[src/rtl/cnn_pkg.sv]
// ---------------------------------------------------------------------------
// cnn_pkg
// Shared definitions for the CNN bias path.
//   bias_state_e       : control states of the bias loader
//   BIAS_*_DEFAULT     : default feature count and bias word width
//   bias_idx_width()   : width of the word index for a given feature count
// ---------------------------------------------------------------------------
package cnn_pkg;

    typedef enum logic [2:0] {
        IDLE   = 3'd0,
        LOAD   = 3'd1,
        CHECK  = 3'd2,
        COMMIT = 3'd3,
        DONE   = 3'd4
    } bias_state_e;

    localparam int BIAS_NUM_FEATURES_DEFAULT = 3;
    localparam int BIAS_DATA_WIDTH_DEFAULT   = 32;

    // A single-word load (no features) still needs a 1-bit index.
    function automatic int bias_idx_width(input int num_features);
        return (num_features > 0) ? $clog2(num_features + 1) : 1;
    endfunction

endpackage

[src/rtl/bias_loader.sv]
// ---------------------------------------------------------------------------
// bias_loader
// Collects NUM_FEATURES+1 signed bias words from a valid/ready stream into a
// staging array, then issues a single-cycle active-low write strobe so the
// bias memory captures the whole set at once.
//
// Ports
//   clk                 : clock, all state updates on posedge
//   rst                 : asynchronous active-low reset
//   start               : request a new load, only looked at in IDLE
//   in_valid/in_ready   : stream handshake, word taken when both are high
//   in_data             : signed stream word
//   bias_WrEn           : active-low memory write strobe, low only in COMMIT
//   bias_weights_staged : assembled bias words
//   busy                : high whenever not IDLE
//   done                : one-cycle pulse after a commit
//   err                 : one-cycle pulse on checksum mismatch
//
// Build option
//   BIAS_LOADER_CHECKSUM_EN : when defined, one extra stream word after the
//   biases carries their modulo-2^BIAS_DATA_WIDTH sum; a mismatch drops the
//   load without touching the memory. When undefined, err is tied low.
// ---------------------------------------------------------------------------
module bias_loader
    import cnn_pkg::*;
#(
    parameter int NUM_FEATURES    = BIAS_NUM_FEATURES_DEFAULT,
    parameter int BIAS_DATA_WIDTH = BIAS_DATA_WIDTH_DEFAULT
) (
    input  logic                              clk,
    input  logic                              rst,
    input  logic                              start,
    input  logic                              in_valid,
    output logic                              in_ready,
    input  logic signed [BIAS_DATA_WIDTH-1:0] in_data,
    output logic                              bias_WrEn,
    output logic signed [BIAS_DATA_WIDTH-1:0] bias_weights_staged [NUM_FEATURES+1],
    output logic                              busy,
    output logic                              done,
    output logic                              err
);

    localparam int                IDX_W    = bias_idx_width(NUM_FEATURES);
    localparam logic [IDX_W-1:0]  LAST_IDX = IDX_W'(NUM_FEATURES);

    bias_state_e                       state_q, state_d;
    logic        [IDX_W-1:0]           idx_q, idx_d;
    logic signed [BIAS_DATA_WIDTH-1:0] staged_q [NUM_FEATURES+1];
    logic signed [BIAS_DATA_WIDTH-1:0] staged_d [NUM_FEATURES+1];
`ifdef BIAS_LOADER_CHECKSUM_EN
    logic signed [BIAS_DATA_WIDTH-1:0] sum_q, sum_d;
    logic                              err_q, err_d;
`endif

    always_ff @(posedge clk or negedge rst) begin
        if (!rst) begin
            state_q <= IDLE;
            idx_q   <= '0;
            for (int i = 0; i < NUM_FEATURES + 1; i++) begin
                staged_q[i] <= '0;
            end
`ifdef BIAS_LOADER_CHECKSUM_EN
            sum_q   <= '0;
            err_q   <= 1'b0;
`endif
        end else begin
            state_q  <= state_d;
            idx_q    <= idx_d;
            staged_q <= staged_d;
`ifdef BIAS_LOADER_CHECKSUM_EN
            sum_q    <= sum_d;
            err_q    <= err_d;
`endif
        end
    end

    // in_ready is only high in LOAD and CHECK, so in those states an accepted
    // word is simply in_valid.
    always_comb begin
        state_d  = state_q;
        idx_d    = idx_q;
        staged_d = staged_q;
`ifdef BIAS_LOADER_CHECKSUM_EN
        sum_d    = sum_q;
        err_d    = 1'b0;
`endif
        case (state_q)
            IDLE: begin
                if (start) begin
                    state_d = LOAD;
                    idx_d   = '0;
`ifdef BIAS_LOADER_CHECKSUM_EN
                    sum_d   = '0;
`endif
                end
            end
            LOAD: begin
                if (in_valid) begin
                    staged_d[idx_q] = in_data;
`ifdef BIAS_LOADER_CHECKSUM_EN
                    sum_d = sum_q + in_data;
`endif
                    if (idx_q == LAST_IDX) begin
                        idx_d = '0;
`ifdef BIAS_LOADER_CHECKSUM_EN
                        state_d = CHECK;
`else
                        state_d = COMMIT;
`endif
                    end else begin
                        idx_d = idx_q + IDX_W'(1);
                    end
                end
            end
`ifdef BIAS_LOADER_CHECKSUM_EN
            // A bad checksum abandons the load; the staged words are left
            // as-is but never strobed into memory.
            CHECK: begin
                if (in_valid) begin
                    if (in_data == sum_q) begin
                        state_d = COMMIT;
                    end else begin
                        state_d = IDLE;
                        err_d   = 1'b1;
                    end
                end
            end
`endif
            COMMIT:  state_d = DONE;
            DONE:    state_d = IDLE;
            default: state_d = IDLE;
        endcase
    end

    // Strobe comes straight from the registered state so it is glitch-free
    // and stable for the whole COMMIT cycle, including the negedge capture.
    assign in_ready            = (state_q == LOAD) || (state_q == CHECK);
    assign bias_WrEn           = (state_q != COMMIT);
    assign busy                = (state_q != IDLE);
    assign done                = (state_q == DONE);
    assign bias_weights_staged = staged_q;
`ifdef BIAS_LOADER_CHECKSUM_EN
    assign err                 = err_q;
`else
    assign err                 = 1'b0;
`endif

endmodule

[config.mk]
export PLATFORM = ihp-sg13g2
export DESIGN_NAME = bias_loader
export DESIGN_NICKNAME = d
export VERILOG_FILES = /design/src/rtl/cnn_pkg.sv /design/src/rtl/bias_loader.sv
export SDC_FILE = /design/constraint.sdc
export NUM_CORES = 1
export LEC_CHECK = 0
export ABC_AREA = 1
export ABC_CLOCK_PERIOD_IN_PS = 1000
export BUFFER_PORTS_ARGS = -buffer_cell sg13g2_buf_2
export CAP_MARGIN = 20
export CORE_MARGIN = 35
export CORE_UTILIZATION = 30
export CTS_CLUSTER_DIAMETER = 100
export CTS_CLUSTER_SIZE = 8
export DETAILED_ROUTE_END_ITERATION = 10
export SLEW_MARGIN = 20
export SYNTH_ARGS = -nofsm -noshare
export SYNTH_HDL_FRONTEND = slang
export SYNTH_SLANG_ARGS = --single-unit
[constraint.sdc]
create_clock -name clk -period 1 [get_ports clk]
set_input_delay 0.05 -clock clk [delete_from_list [all_inputs] [get_ports clk]]
set_output_delay 0.05 -clock clk [all_outputs]
set_load 0.03 [all_outputs]
# [After elaboration in Yosys (flattened, before gate mapping)]
# Index checks and enable logic that the tools add are counted.
[op_classes] addsub=1 n_lt_le_gt_ge=2 eq_ne=9 mux=11 bitwise=1 n_reduce_logical=8
[ops] cell="128-bit bitwise mux" n=1
[ops] cell="32-bit demux with 2-bit select" n=1
[ops] cell="32-bit two-way mux" n=1
[ops] cell="3-bit two-way mux" n=3
[ops] cell="3-bit case mux with 3 select lines" n=1
[ops] cell="3-bit by 2-bit equality test with 1-bit output, second input constant" n=2
[ops] cell="2-bit two-way mux" n=3
[ops] cell="2-bit inequality test, second input constant" n=3
[ops] cell="3-bit AND reduction" n=2
[ops] cell="2-bit case mux with 2 select lines" n=1
[ops] cell="3-bit by 1-bit equality test with 1-bit output, second input constant" n=1
[ops] cell="3-bit equality test, second input constant" n=1
[ops] cell="3-bit >= comparator, second input constant" n=1
[ops] cell="3-bit zero test" n=1
[ops] cell="3-bit by 1-bit < comparator with 1-bit output, second input constant" n=1
[ops] cell="3-bit by 2-bit inequality test with 1-bit output, second input constant" n=1
[ops] cell="2-bit NOT with 3-bit output" n=1
[ops] cell="3-bit nonzero test" n=1
[ops] cell="2-bit by 1-bit adder with 2-bit output, second input constant" n=1
[ops] cell="2-bit equality test, second input constant" n=1
[ops] cell="2-bit AND reduction" n=1
[ops] cell="2-bit nonzero test" n=1
[ops] cell="1-bit logical AND" n=1
[ops] cell="1-bit logical OR" n=1
[totals] register_bits=133 input_bits=36 wordCells=38

# [Logic depth before layout (Yosys ltp)]
# Gate-level depths: netlist of the first run.
[depth] ltp_word=6 ltp_mapped=8 mapped_depth_nobuf=6

# [Worst setup path after synthesis of the first run]
# Ideal clock, no wire load.
[synth_path] path_type="register to register" startpoint="register state_q[2]" endpoint="register staged_q (netlist bit bias_weights_staged[123])" arrival_time_ns=0.815 t_required_ns=0.877 setup_slack_ns=0.063 path_stages_with_launch=9 synth_period_minus_slack_ns=0.937 path_cell_list="dfrbpq_1 nor2_2 nand2_1 nor2_2 nand2_1 buf_4 buf_8 nand2_1 o21ai_1"
[synth_via] elab_chain_cells=2
[synth_rtl] element="start, declared" line="bias_loader.sv:46" text="bias_state_e state_q, state_d;"
[synth_rtl] element="start signal, assigned" line="bias_loader.sv:67" text="state_q <= state_d;"
[synth_rtl] element="3-bit by 1-bit equality test with 1-bit output" line="bias_loader.sv:87" text="case (state_q)"
[synth_rtl] element="2-bit AND reduction (no line)"
[synth_rtl] element="end signal, assigned" line="bias_loader.sv:69" text="staged_q <= staged_d;"
[synth_rtl] element="end, declared" line="bias_loader.sv:48" text="logic signed [BIAS_DATA_WIDTH-1:0] staged_q [NUM_FEATURES+1];"
# Every way passes these cells.
# A chain may end at the register's enable or synchronous reset.

# [Worst setup path after layout of the first run]
[layout_path] startpoint="register state_q[2]" endpoint="register staged_q (netlist bit bias_weights_staged[62])"
# Same word-level chain as after synthesis.

==> impl_results.md, run 1 <==
- Pins over their fanout limit: 1
- Remaining DRCs: 0
- Hold path start: in_valid
- Layout area overhead: 44.3%
- Largest net degree at the start of global routing: 17
- Setup ws final: 0.000849 ns
- Period utilization: 0.999
- DP Wirelength: 20200 µm
- Yosys cell types: 15
- Total global routing overflow: 0
- Htree depth: 5
- I/O Buffers: 167
- FF-to-FF path depth: 7
- Area leader, netlist: dfrbpq_1
- Post-synthesis sequential area ratio: 0.673
- Hold depth: 5
- Worst clock skew: 0.00679 ns
- Metal3 usage: 0.0909
- Post-Synthesis Cells: 490
- Crit end category: flop
- I/O pin total: 169
- Final Instance Area: 14000 µm²
- Fin Setup TNS: 0 ns
- Maximum VDD drop: 25500 µV
- Starting density of the core: 0.310
- Share of layout cells above drive strength 1: 0.365
- Routed Antenna Nets: 0
- Worst slew margin: 0.908
- Vias in the first global route: 4516
- DR iter-0 viols: 179
- Final Critical Period: 0.999 ns
- CP Max Fanout: 6
- Cell Area, Synth: 9680 µm²
- Ys Warns: 1
- Crit path DAT: 1.22 ns
- Row cnt: 46
- Tap cell count: 0
- Antenna Cells: 0
- Grt Metal4 use: 0
- RSZ-0062 raised after global routing: true
- Synth cell count leaders: nand2_1 (142), dfrbpq_1 (133), o21ai_1 (128), inv_1 (41), buf_8 (21)
- TritonCTS clock tree: built
- Synth Flop Type: dfrbpq_1
- Startpoint Class: flop
- Failing checks: max-fanout violations
- #FFs+latches synth: 133
- Deepest clock path buffer count: 3
- Reg2Reg Capture Point: bias_weights_staged[62]$_DFFE_PN0P_
- Syn avg cell area: 19.8 µm²
- Lkg Pwr: 1.21 µW
- Synth top area cells: dfrbpq_1 (67%), o21ai_1 (12%), nand2_1 (11%)
- Fmax: 1.00 GHz
- GRT Total Usage: 0.0540
- Total CTS buffers: 49
- CTS Sinks: 133
- Post-synth top area share: 0.673
- Die H: 250 µm
- Critical-path cell list: nor2_2 > nand2_2 > nor2_2 > nand2_2 > buf_8 > buf_1 > o21ai_1
- Clock slew at reported path FFs: 0.02 ns
- Via density: 5.47
- Post-layout util: 0.447
- Fin nets: 833
- CORE AREA: 31200 µm²
- CP peak stage delay: 0.18 ns
- MaxCap Viol Count: 0
- Detailed-route via count: 4374
- First-pass GRT wire length: 36300 µm
- Area after DPL: 11500 µm²
- Slowest stage cell, crit path: dfrbpq_2
- Worst Setup Path Type: flop to flop
- Worst slack, placed: -0.0361 ns
- Flop2flop setup slack: 0.0008 ns
- Hold endpoint: state_q[0]$_DFFE_PN0P_
- Hold Crit Class: primary input to flop
- GPL Wtd Cong: 0.567
- Detailed Route WL: 25700 µm
- Worst EP required: 1.22 ns
- TritonRoute pass-1 iters: 4
- Worst skew pair latency: 0.37 ns
- Clk root buf: buf_8
- Initial antenna violation count: 0
- Syn_nets: 526
- R2r startpoint: state_q[2]$_DFFE_PN0P_
- Drt wl/cell: 32.1 µm
- Status: finished with violations
- Die extent in x: 250 µm
- Final Max Slew Viols: 0
- Setup violators final: 0
- Die ar.: 62300 µm²
- Routing usage on Metal2: 0.129
- Most frequent cell after synthesis: nand2_1
- Fin. Hold Viols: 0
- GR peak layer: Metal2
- Power per Cell Area: 1810 nW/µm²
- Worst-margin pin slew: 0.230 ns
==> worst max-delay path, delay by kind of cell, from the launching register on <==
kind,cells,cell delay (ns)
buf+inv,2,0.20
simple gates,4,0.37
compound gates,1,0.11
flops,1,0.18
==> flip-flops by register name, summed over array words and instances (netlist names) <==
name / count
idx_q: 2
bias_weights_staged: 128
state_q: 3
==> kinds of logic (layout without fill, tap and decap cells) <==
family / after synthesis / count (layout) / synth area share
AND/OR/NAND/NOR: 158 / 158 / 0.121
flip-flops: 133 / 133 / 0.673
AO/OA/AOI/OAI: 128 / 128 / 0.120
buffers and inverters: 70 / 380 / 0.0847
other: 1 / 1 / 0.000750
==> worst max-delay path by stage <==
stage	startpoint	to	slack, ns	cells after the start
2_1_floorplan	state_q[2]$_DFFE_PN0P_	bias_weights_staged[123]$_DFFE_PN0P_	0.06	8
6_report	state_q[2]$_DFFE_PN0P_	bias_weights_staged[62]$_DFFE_PN0P_	0.0008	7
5_1_grt	state_q[2]$_DFFE_PN0P_	bias_weights_staged[18]$_DFFE_PN0P_	-0.07	7
4_1_cts	state_q[2]$_DFFE_PN0P_	bias_weights_staged[1]$_DFFE_PN0P_	-0.02	7
3_3_place_gp	state_q[2]$_DFFE_PN0P_	bias_weights_staged[126]$_DFFE_PN0P_	0.01	7
3_5_place_dp	state_q[2]$_DFFE_PN0P_	bias_weights_staged[59]$_DFFE_PN0P_	-0.04	7
==> cell type report <==
type | instances | area, µm²
multi-input cells | 286 | 2380
clock inverters | 5 | 27.2
repair buffers | 285 | 3300
tie cells | 1 | 7.26
inverters | 41 | 223
clock buffers | 49 | 1500
flip-flops and latches | 133 | 6520
fillers | 1791 | 17300
==> what timing repair did <==
action / in CTS / in global routing
hold buffers: 32 / 1
gates resized for setup: 16 / 37
setup buffers: 4 / 3
hold endpoints to repair: 130 / 4
endpoints found under the setup margin: 43 / 108
pin swaps: 2 / 7
gates cloned: 0 / 0
==> per-stage QoR <==
stage / hold slack [ns] / instances / power [µW]
after floorplan: 0.147 / 490 / 15400
after global placement: 0.276 / 707 / 18200
after detailed placement: 0.280 / 707 / 18300
after CTS: -0.0673 / 797 / 25200
after global routing: 0.0349 / 800 / 26400
final: 0.0504 / 800 / 25300
==> per-layer routing <==
| metal | wire length (µm) | share of wire | vias to the layer above |
|---|---|---|---|
| Metal5 | 10 | 0.00039 | - |
| Metal4 | 173 | 0.0067 | 2 |
| Metal3 | 11700 | 0.46 | 40 |
| Metal2 | 13800 | 0.54 | 2028 |
| Metal1 | - | - | 2304 |
==> placed cells by master (no fill, tap or decap), drive strengths merged <==
cell type    Yosys  final
buf             29    301
nand2          143    143
dfrbpq         133    133
o21ai          128    128
inv             41     46
dlygate4sd3      0     33
nor2             6      6
nor2b            3      3
nand3            3      3
nor3             2      2
and2             1      1
tielo            1      1
==> power breakdown <==
| group | total [µW] | switching (µW) | internal [µW] |
|---|---|---|---|
| clock | 6680 | 1930 | 4750 |
| combinational | 7220 | 4620 | 2600 |
| sequential | 11400 | 826 | 10500 |
(Power assumes the default switching activity.)
==> inputs of run 2 (changes only) <==
--- a/config.mk
+++ b/config.mk
@@ -6,10 +6,9 @@
 export NUM_CORES = 1
 export LEC_CHECK = 0
 export ABC_AREA = 1
-export ABC_CLOCK_PERIOD_IN_PS = 1000
+export ABC_CLOCK_PERIOD_IN_PS = 1250
 export BUFFER_PORTS_ARGS = -buffer_cell sg13g2_buf_2
 export CAP_MARGIN = 20
-export CORE_MARGIN = 35
 export CORE_UTILIZATION = 30
 export CTS_CLUSTER_DIAMETER = 100
 export CTS_CLUSTER_SIZE = 8
==> constraint.sdc (replaced) <==
create_clock -name clk -period 1.25 [get_ports clk]
set_input_delay 0.0625 -clock clk [delete_from_list [all_inputs] [get_ports clk]]
set_output_delay 0.0625 -clock clk [all_outputs]
set_load 0.03 [all_outputs]
==> run 2 against run 1 <==
  * The flow still finishes with violations (max-fanout violations)
  * Clock-buffer cell count stayed put
  * Design area down 4.8%
  * Via count fell by 2.9%
  * Combinational power decreased by 29%
==> impl_results.md, run 2 (same netlist as run 1, synthesis figures left out) <==
- Status: finished with violations
- Failing checks: max-fanout violations
- Die H: 215 µm (-14%)
- CTS Sinks: 133 (unchanged)
- Fin nets: 822 (-1.3%)
- Footprint of the multi-input gates: 2340 µm² (-1.5%)
- Worst EP required: 1.49 ns (+0.27 ns)
- Drt wl/cell: 26.8 µm (-16%)
- Worst-margin pin slew: 0.241 ns (+0.0102 ns)
- Routed Antenna Nets: 0 (unchanged)
- Share of layout cells above drive strength 1: 0.316 (-0.0494)
- Fin. Hold Viols: 0 (unchanged)
- Vias in the first global route: 4501 (-0.33%)
- Worst clock skew: 0.00640 ns (-0.000397 ns)
- Metal2 wire length: 11000 µm (-20%)
- Worst Path Buf+Inv: 2 (unchanged)
- Top cell by count, worst path: nor2_2
- Commonest non-fill, non-tap cells in the layout: buf_2 (188), nand2_1 (140), dfrbpq_1 (133)
- CP peak stage delay: 0.19 ns (about the same)
- Layout area overhead: 37.4%
- TritonRoute pass-1 iters: 4 (unchanged)
- Worst skew pair latency: 0.37 ns (about the same)
- Routing usage on Metal2: 0.141 (+0.0123)
- DP Wirelength: 15900 µm (-21%)
- I/O pin total: 169 (unchanged)
- Grt Metal4 use: 0 (unchanged)
- Pins over their fanout limit: 1 (unchanged)
- WL Metal3: 10100 µm (-14%)
- Commonest non-fill, non-tap cell in the layout: buf_2
- Crit path DAT: 1.37 ns (+0.15 ns)
- Starting density of the core: 0.304 (-0.00578)
- Max reg flops: 128 (unchanged)
- DR iter-0 viols: 134 (-25%)
- RSZ-0062 raised after global routing: false
- Flip-flop and latch area: 6520 µm² (about the same)
- GRT Total Usage: 0.0611 (+0.00708)
- Detailed-route via count: 4249 (-2.9%)
- Hold Crit Class: primary input to async pin
- Lkg Pwr: 1.27 µW (+5.0%)
- Fmax: 0.878 GHz (-12%)
- Via density: 5.39 (-1.5%)
- TritonCTS clock tree: built
- Power per Cell Area: 1470 nW/µm² (-19%)
- Final Critical Period: 1.14 ns (+0.140 ns)
- Startpoint Class: flop
- Worst slew margin: 0.904 (-0.00405)
- GPL Wtd Cong: 0.546 (-3.6%)
- Final Max Slew Viols: 0 (unchanged)
- Metal4 WL: 29 µm (-83%)
- First-pass GRT wire length: 31300 µm (-14%)
- Metal3 usage: 0.106 (+0.0153)
- Maximum VDD drop: 14900 µV (-41%)
- Die ar.: 46100 µm² (-26%)
- Setup violators final: 0 (unchanged)
- Die extent in x: 215 µm (-14%)
- Setup ws final: 0.111 ns (+0.110 ns)
- Largest net degree at the start of global routing: 17 (unchanged)
- Deepest clock path buffer count: 3 (unchanged)
- I/O Buffers: 167 (unchanged)
- Power, Total: 19500 µW (-23%)
- Worst slack, placed: 0.0371 ns (+0.0732 ns)
- CP Max Fanout: 8 (+2)
- CORE AREA: 31800 µm² (+1.9%)
- Remaining DRCs: 0 (unchanged)
- Tap cell count: 0 (unchanged)
- Clk root buf: buf_8
- Row cnt: 47 (+2.2%)
- Antenna Cells: 0 (unchanged)
- Htree depth: 5 (unchanged)
- Slowest stage cell, crit path: dfrbpq_1
- Total global routing overflow: 0 (unchanged)
- Critical-path cell list: nor2_2 > nand2_1 > nor2_2 > nand2_2 > buf_2 > buf_1 > o21ai_1
- Fin Setup TNS: 0 ns (unchanged)
- Period utilization: 0.911 (-0.0882)
- Minimum hold slack: 0.0408 ns (-0.00957 ns)
- Fillcell total: 1886 (+5.3%)
- Detailed Route WL: 21100 µm (-18%)
- Post-layout util: 0.418 (-0.0292)
- GR peak layer: Metal2
- Worst Setup Path Type: flop to flop
- Crit end category: flop
- Clock slew at reported path FFs: 0.02 ns (about the same)
- Crit-path leading delay family: simple AND/OR/NAND/NOR gates
- Total CTS buffers: 49 (unchanged)
- MaxCap Viol Count: 0 (unchanged)
- Initial antenna violation count: 0 (unchanged)
-- run 2: cell count changes in the layout (fill, tap and decap cells not counted), moves of 3 or more --
cell,change
buf_4,-8
nand2_2,-6
dfrbpq_1,+3
buf_8,-23
buf_16,-3
buf_2,+3
dfrbpq_2,-3
buf_1,+20
nand2_1,+6
-- run 2: where the power goes --
| part | internal [µW] | switching [µW] |
|---|---|---|
| Combinational | 1760 | 3340 |
| Sequential | 8430 | 689 |
| Clock | 3800 | 1520 |
| Total | 14000 | 5560 |
-- run 2: path summary, 6_finish.rpt --
check,from,to,slack (ns),cells past startpoint
worst max-delay path,state_q[2]$_DFFE_PN0P_,bias_weights_staged[26]$_DFFE_PN0P_,0.11,7
worst min-delay path,rst,bias_weights_staged[63]$_DFFE_PN0P_,0.04,2
worst max register to register,state_q[2]$_DFFE_PN0P_,bias_weights_staged[26]$_DFFE_PN0P_,0.11,7
worst min register to register,bias_weights_staged[7]$_DFFE_PN0P_,bias_weights_staged[7]$_DFFE_PN0P_,0.28,2
max in group asynchronous,rst,bias_weights_staged[102]$_DFFE_PN0P_,0.83,3
min in group clk,start,idx_q[0]$_DFFE_PN0P_,0.06,6
-- run 2: timing repair --
item | in CTS | in global routing
hold buffers | 33 | 0
endpoints found under the setup margin | 0 | 64
setup buffers | 0 | 2
endpoints found under the hold margin | 129 | 0
gates resized for setup | 0 | 16
-- run 2: area by class of cell --
class | instances | share of cell area
tie | 1 | 0.000546
clock buffer | 49 | 0.113
clock inverter | 5 | 0.00205
timing repair buffer | 274 | 0.202
multi-input combinational | 286 | 0.176
inverter | 41 | 0.0168
sequential | 133 | 0.490
-- run 2: worst register-to-register path: cells and delay by family (launching register included) --
| family | cells | stage delay, ns |
|---|---|---|
| simple gates | 4 | 0.42 |
| buf+inv | 2 | 0.30 |
| flops | 1 | 0.19 |
| compound gates | 1 | 0.11 |
-- run 2: per-stage QoR --
step,cells,area (µm²)
3_3_place_gp,700,11200
4_1_cts,787,13300
5_1_grt,789,13300
6_report,789,13300
3_5_place_dp,700,11200
2_1_floorplan,490,9680
-- run 2: metal layers --
metal | part of all wire | vias up
Metal1 | - | 2285
Metal2 | 0.52 | 1956
Metal3 | 0.48 | 8
Metal4 | 0.0014 | 0
Metal5 | 0 | -
==> inputs of run 3 (changes only) <==
--- a/config.mk
+++ b/config.mk
@@ -13,6 +13,8 @@
 export CTS_CLUSTER_DIAMETER = 100
 export CTS_CLUSTER_SIZE = 8
 export DETAILED_ROUTE_END_ITERATION = 10
+export MAX_ROUTING_LAYER = Metal4
+export RECOVER_POWER = 100
 export SLEW_MARGIN = 20
 export SYNTH_ARGS = -nofsm -noshare
 export SYNTH_HDL_FRONTEND = slang
==> run 3 against run 2 <==
  * Clock-buffer cell count stayed put
  * Sequential share of layout area is 1.0 points higher
  * Wire length shrank 0.33%
  * Largest cell class unchanged
  * Critical path type unchanged
  * Setup slack worse by 0.019 ns
  * Register-to-register slack got worse by 0.02 ns
  * The flow still finishes with violations (max-fanout violations)
  * Design area is 2.0% lower
  * Combinational power down 8.0%
==> impl_results.md, run 3 (same netlist as run 1, synthesis figures left out) <==
- Htree depth: 5 (unchanged)
- Layout area overhead: 34.6%
- Worst Setup Path Type: flop to flop
- Crit path DAT: 1.39 ns (+0.02 ns)
- Share of layout cells above drive strength 1: 0.128 (-0.188)
- Clock slew at reported path FFs: 0.02 ns (about the same)
- Startpoint Class: flop
- Row cnt: 47 (unchanged)
- Final Critical Period: 1.16 ns (+0.0193 ns)
- Crit end category: flop
- Setup violators final: 0 (unchanged)
- R2r startpoint: state_q[2]$_DFFE_PN0P_
- MaxCap Viol Count: 0 (unchanged)
- Detailed-route via count: 4243 (-0.14%)
- Die ar.: 46100 µm² (unchanged)
- Commonest non-fill, non-tap cells in the layout: buf_1 (194), nand2_1 (140), dfrbpq_1 (133)
- Status: finished with violations
- TritonRoute pass-1 iters: 4 (unchanged)
- Largest net degree at the start of global routing: 17 (unchanged)
- Fmax: 0.864 GHz (-1.7%)
- Hold endpoint: idx_q[0]$_DFFE_PN0P_
- Worst clock skew: 0.00684 ns (+0.000445 ns)
- Worst-margin pin slew: 0.228 ns (-0.0129 ns)
- Drt wl/cell: 26.7 µm (-0.33%)
- Flop2flop setup slack: 0.09 ns (-0.02 ns)
- Failing checks: max-fanout violations
- Tap cell count: 0 (unchanged)
- FF-to-FF path depth: 7 (unchanged)
- CP peak stage delay: 0.19 ns (about the same)
- Critical-path cell list: nor2_2 > nand2_1 > nor2_2 > nand2_2 > buf_4 > buf_1 > o21ai_1
- First-pass GRT wire length: 31400 µm (+0.27%)
- Top cell by count, worst path: nor2_2
- Via density: 5.38 (-0.14%)
- Routed Antenna Nets: 0 (unchanged)
- Flip-flop and latch area: 6520 µm² (unchanged)
- Power per Cell Area: 1470 nW/µm² (-0.22%)
- Deepest clock path buffer count: 3 (unchanged)
- GRT Total Usage: 0.0844 (+0.0234)
- Slowest stage cell, crit path: dfrbpq_1
- Final Instance Area: 13000 µm² (-2.0%)
- DP Wirelength: 15900 µm (unchanged)
- TritonCTS clock tree: built
- Total CTS buffers: 49 (unchanged)
- Fin nets: 822 (unchanged)
- Vias in the first global route: 4515 (+0.31%)
- Pins over their fanout limit: 1 (unchanged)
- Antenna Cells: 0 (unchanged)
- I/O Buffers: 167 (unchanged)
- DR iter-0 viols: 130 (-3.0%)
- Hold depth: 6
- Detailed Route WL: 21100 µm (-0.33%)
- Hold Crit Class: primary input to flop
- Maximum VDD drop: 14500 µV (-2.8%)
- Reg2Reg Capture Point: bias_weights_staged[80]$_DFFE_PN0P_
- Max reg flops: 128 (unchanged)
- Initial antenna violation count: 0 (unchanged)
- Hold path start: start
- Worst skew pair latency: 0.37 ns (about the same)
- RSZ-0062 raised after global routing: false
- Starting density of the core: 0.304 (unchanged)
- Area after DPL: 11200 µm² (unchanged)
- Clk root buf: buf_8
- Fillcell total: 1950 (+3.4%)
- Fin Setup TNS: 0 ns (unchanged)
- Period utilization: 0.926 (+0.0155)
- Fin. Hold Viols: 0 (unchanged)
- Worst EP required: 1.48 ns (about the same)
- Die extent in x: 215 µm (unchanged)
- Die H: 215 µm (unchanged)
- CTS Sinks: 133 (unchanged)
- Lkg Pwr: 1.27 µW (-0.17%)
- Footprint of the multi-input gates: 2340 µm² (unchanged)
- Crit. Startpoint: state_q[2]$_DFFE_PN0P_
- I/O pin total: 169 (unchanged)
- CP Max Fanout: 8 (unchanged)
- Final Max Slew Viols: 0 (unchanged)
- Total global routing overflow: 0 (unchanged)
- Remaining DRCs: 0 (unchanged)
- Commonest non-fill, non-tap cell in the layout: buf_1
- Worst slew margin: 0.909 (+0.00516)
- CORE AREA: 31800 µm² (unchanged)
- GPL Wtd Cong: 0.682 (+25%)
-- run 3: changes by cell type in the layout (fill, tap and decap cells not counted) --
cell   previous run  this run
buf_1            46       194
buf_2           188        40
-- run 3: stage by stage --
stage | hold WS [ns] | util | worst slack [ns] | instances | total power, µW
global route | 0.100 | 0.410 | 0.00234 | 789 | 20000
CTS | 0.0383 | 0.417 | 0.0414 | 787 | 19700
global placement | 0.276 | 0.352 | 0.103 | 700 | 14200
detailed placement | 0.280 | 0.352 | 0.0371 | 700 | 14200
finish | 0.0569 | 0.410 | 0.0920 | 789 | 19100
floorplan | 0.160 | - | 0.313 | 490 | 12300
-- run 3: critical path, delay by kind of cell, from the launching register on --
family,cells,cell delay (ns)
flops,1,0.19
simple gates,4,0.44
buf+inv,2,0.28
compound gates,1,0.12
-- run 3: how the worst max path moves through the flow --
stage	end	slack, ns
2_1_floorplan	bias_weights_staged[123]$_DFFE_PN0P_	0.31
3_3_place_gp	bias_weights_staged[87]$_DFFE_PN0P_	0.10
3_5_place_dp	bias_weights_staged[80]$_DFFE_PN0P_	0.04
6_report	bias_weights_staged[80]$_DFFE_PN0P_	0.09
5_1_grt	bias_weights_staged[100]$_DFFE_PN0P_	0.002
4_1_cts	bias_weights_staged[48]$_DFFE_PN0P_	0.04
-- run 3: area by class of cell --
type	instances	share of cell area
Timing Repair Buffer	274	0.185
Multi-Input combinational cell	286	0.180
Sequential cell	133	0.500
Inverter	41	0.0171
Clock inverter	5	0.00209
Clock buffer	49	0.115
Tie cell	1	0.000557
-- run 3: where the power goes --
group | total, µW | switching, µW | internal (µW)
logic | 4700 | 3330 | 1360
clock network | 5320 | 1520 | 3800
registers | 9090 | 668 | 8420
-- run 3: per-layer routing --
metal   track usage  routed length [µm]  vias up
Metal1            -                   -     2284
Metal2        0.142               10900     1933
Metal3        0.106               10000       26
Metal4            0                 106        0
Metal5            -                   0        -
-- run 3: timing repair --
item / in CTS / in global routing
hold endpoints to repair: 129 / 0
hold buffers: 33 / 0
setup endpoints to repair: 0 / 64
resized for setup: 0 / 16
setup buffers: 0 / 2
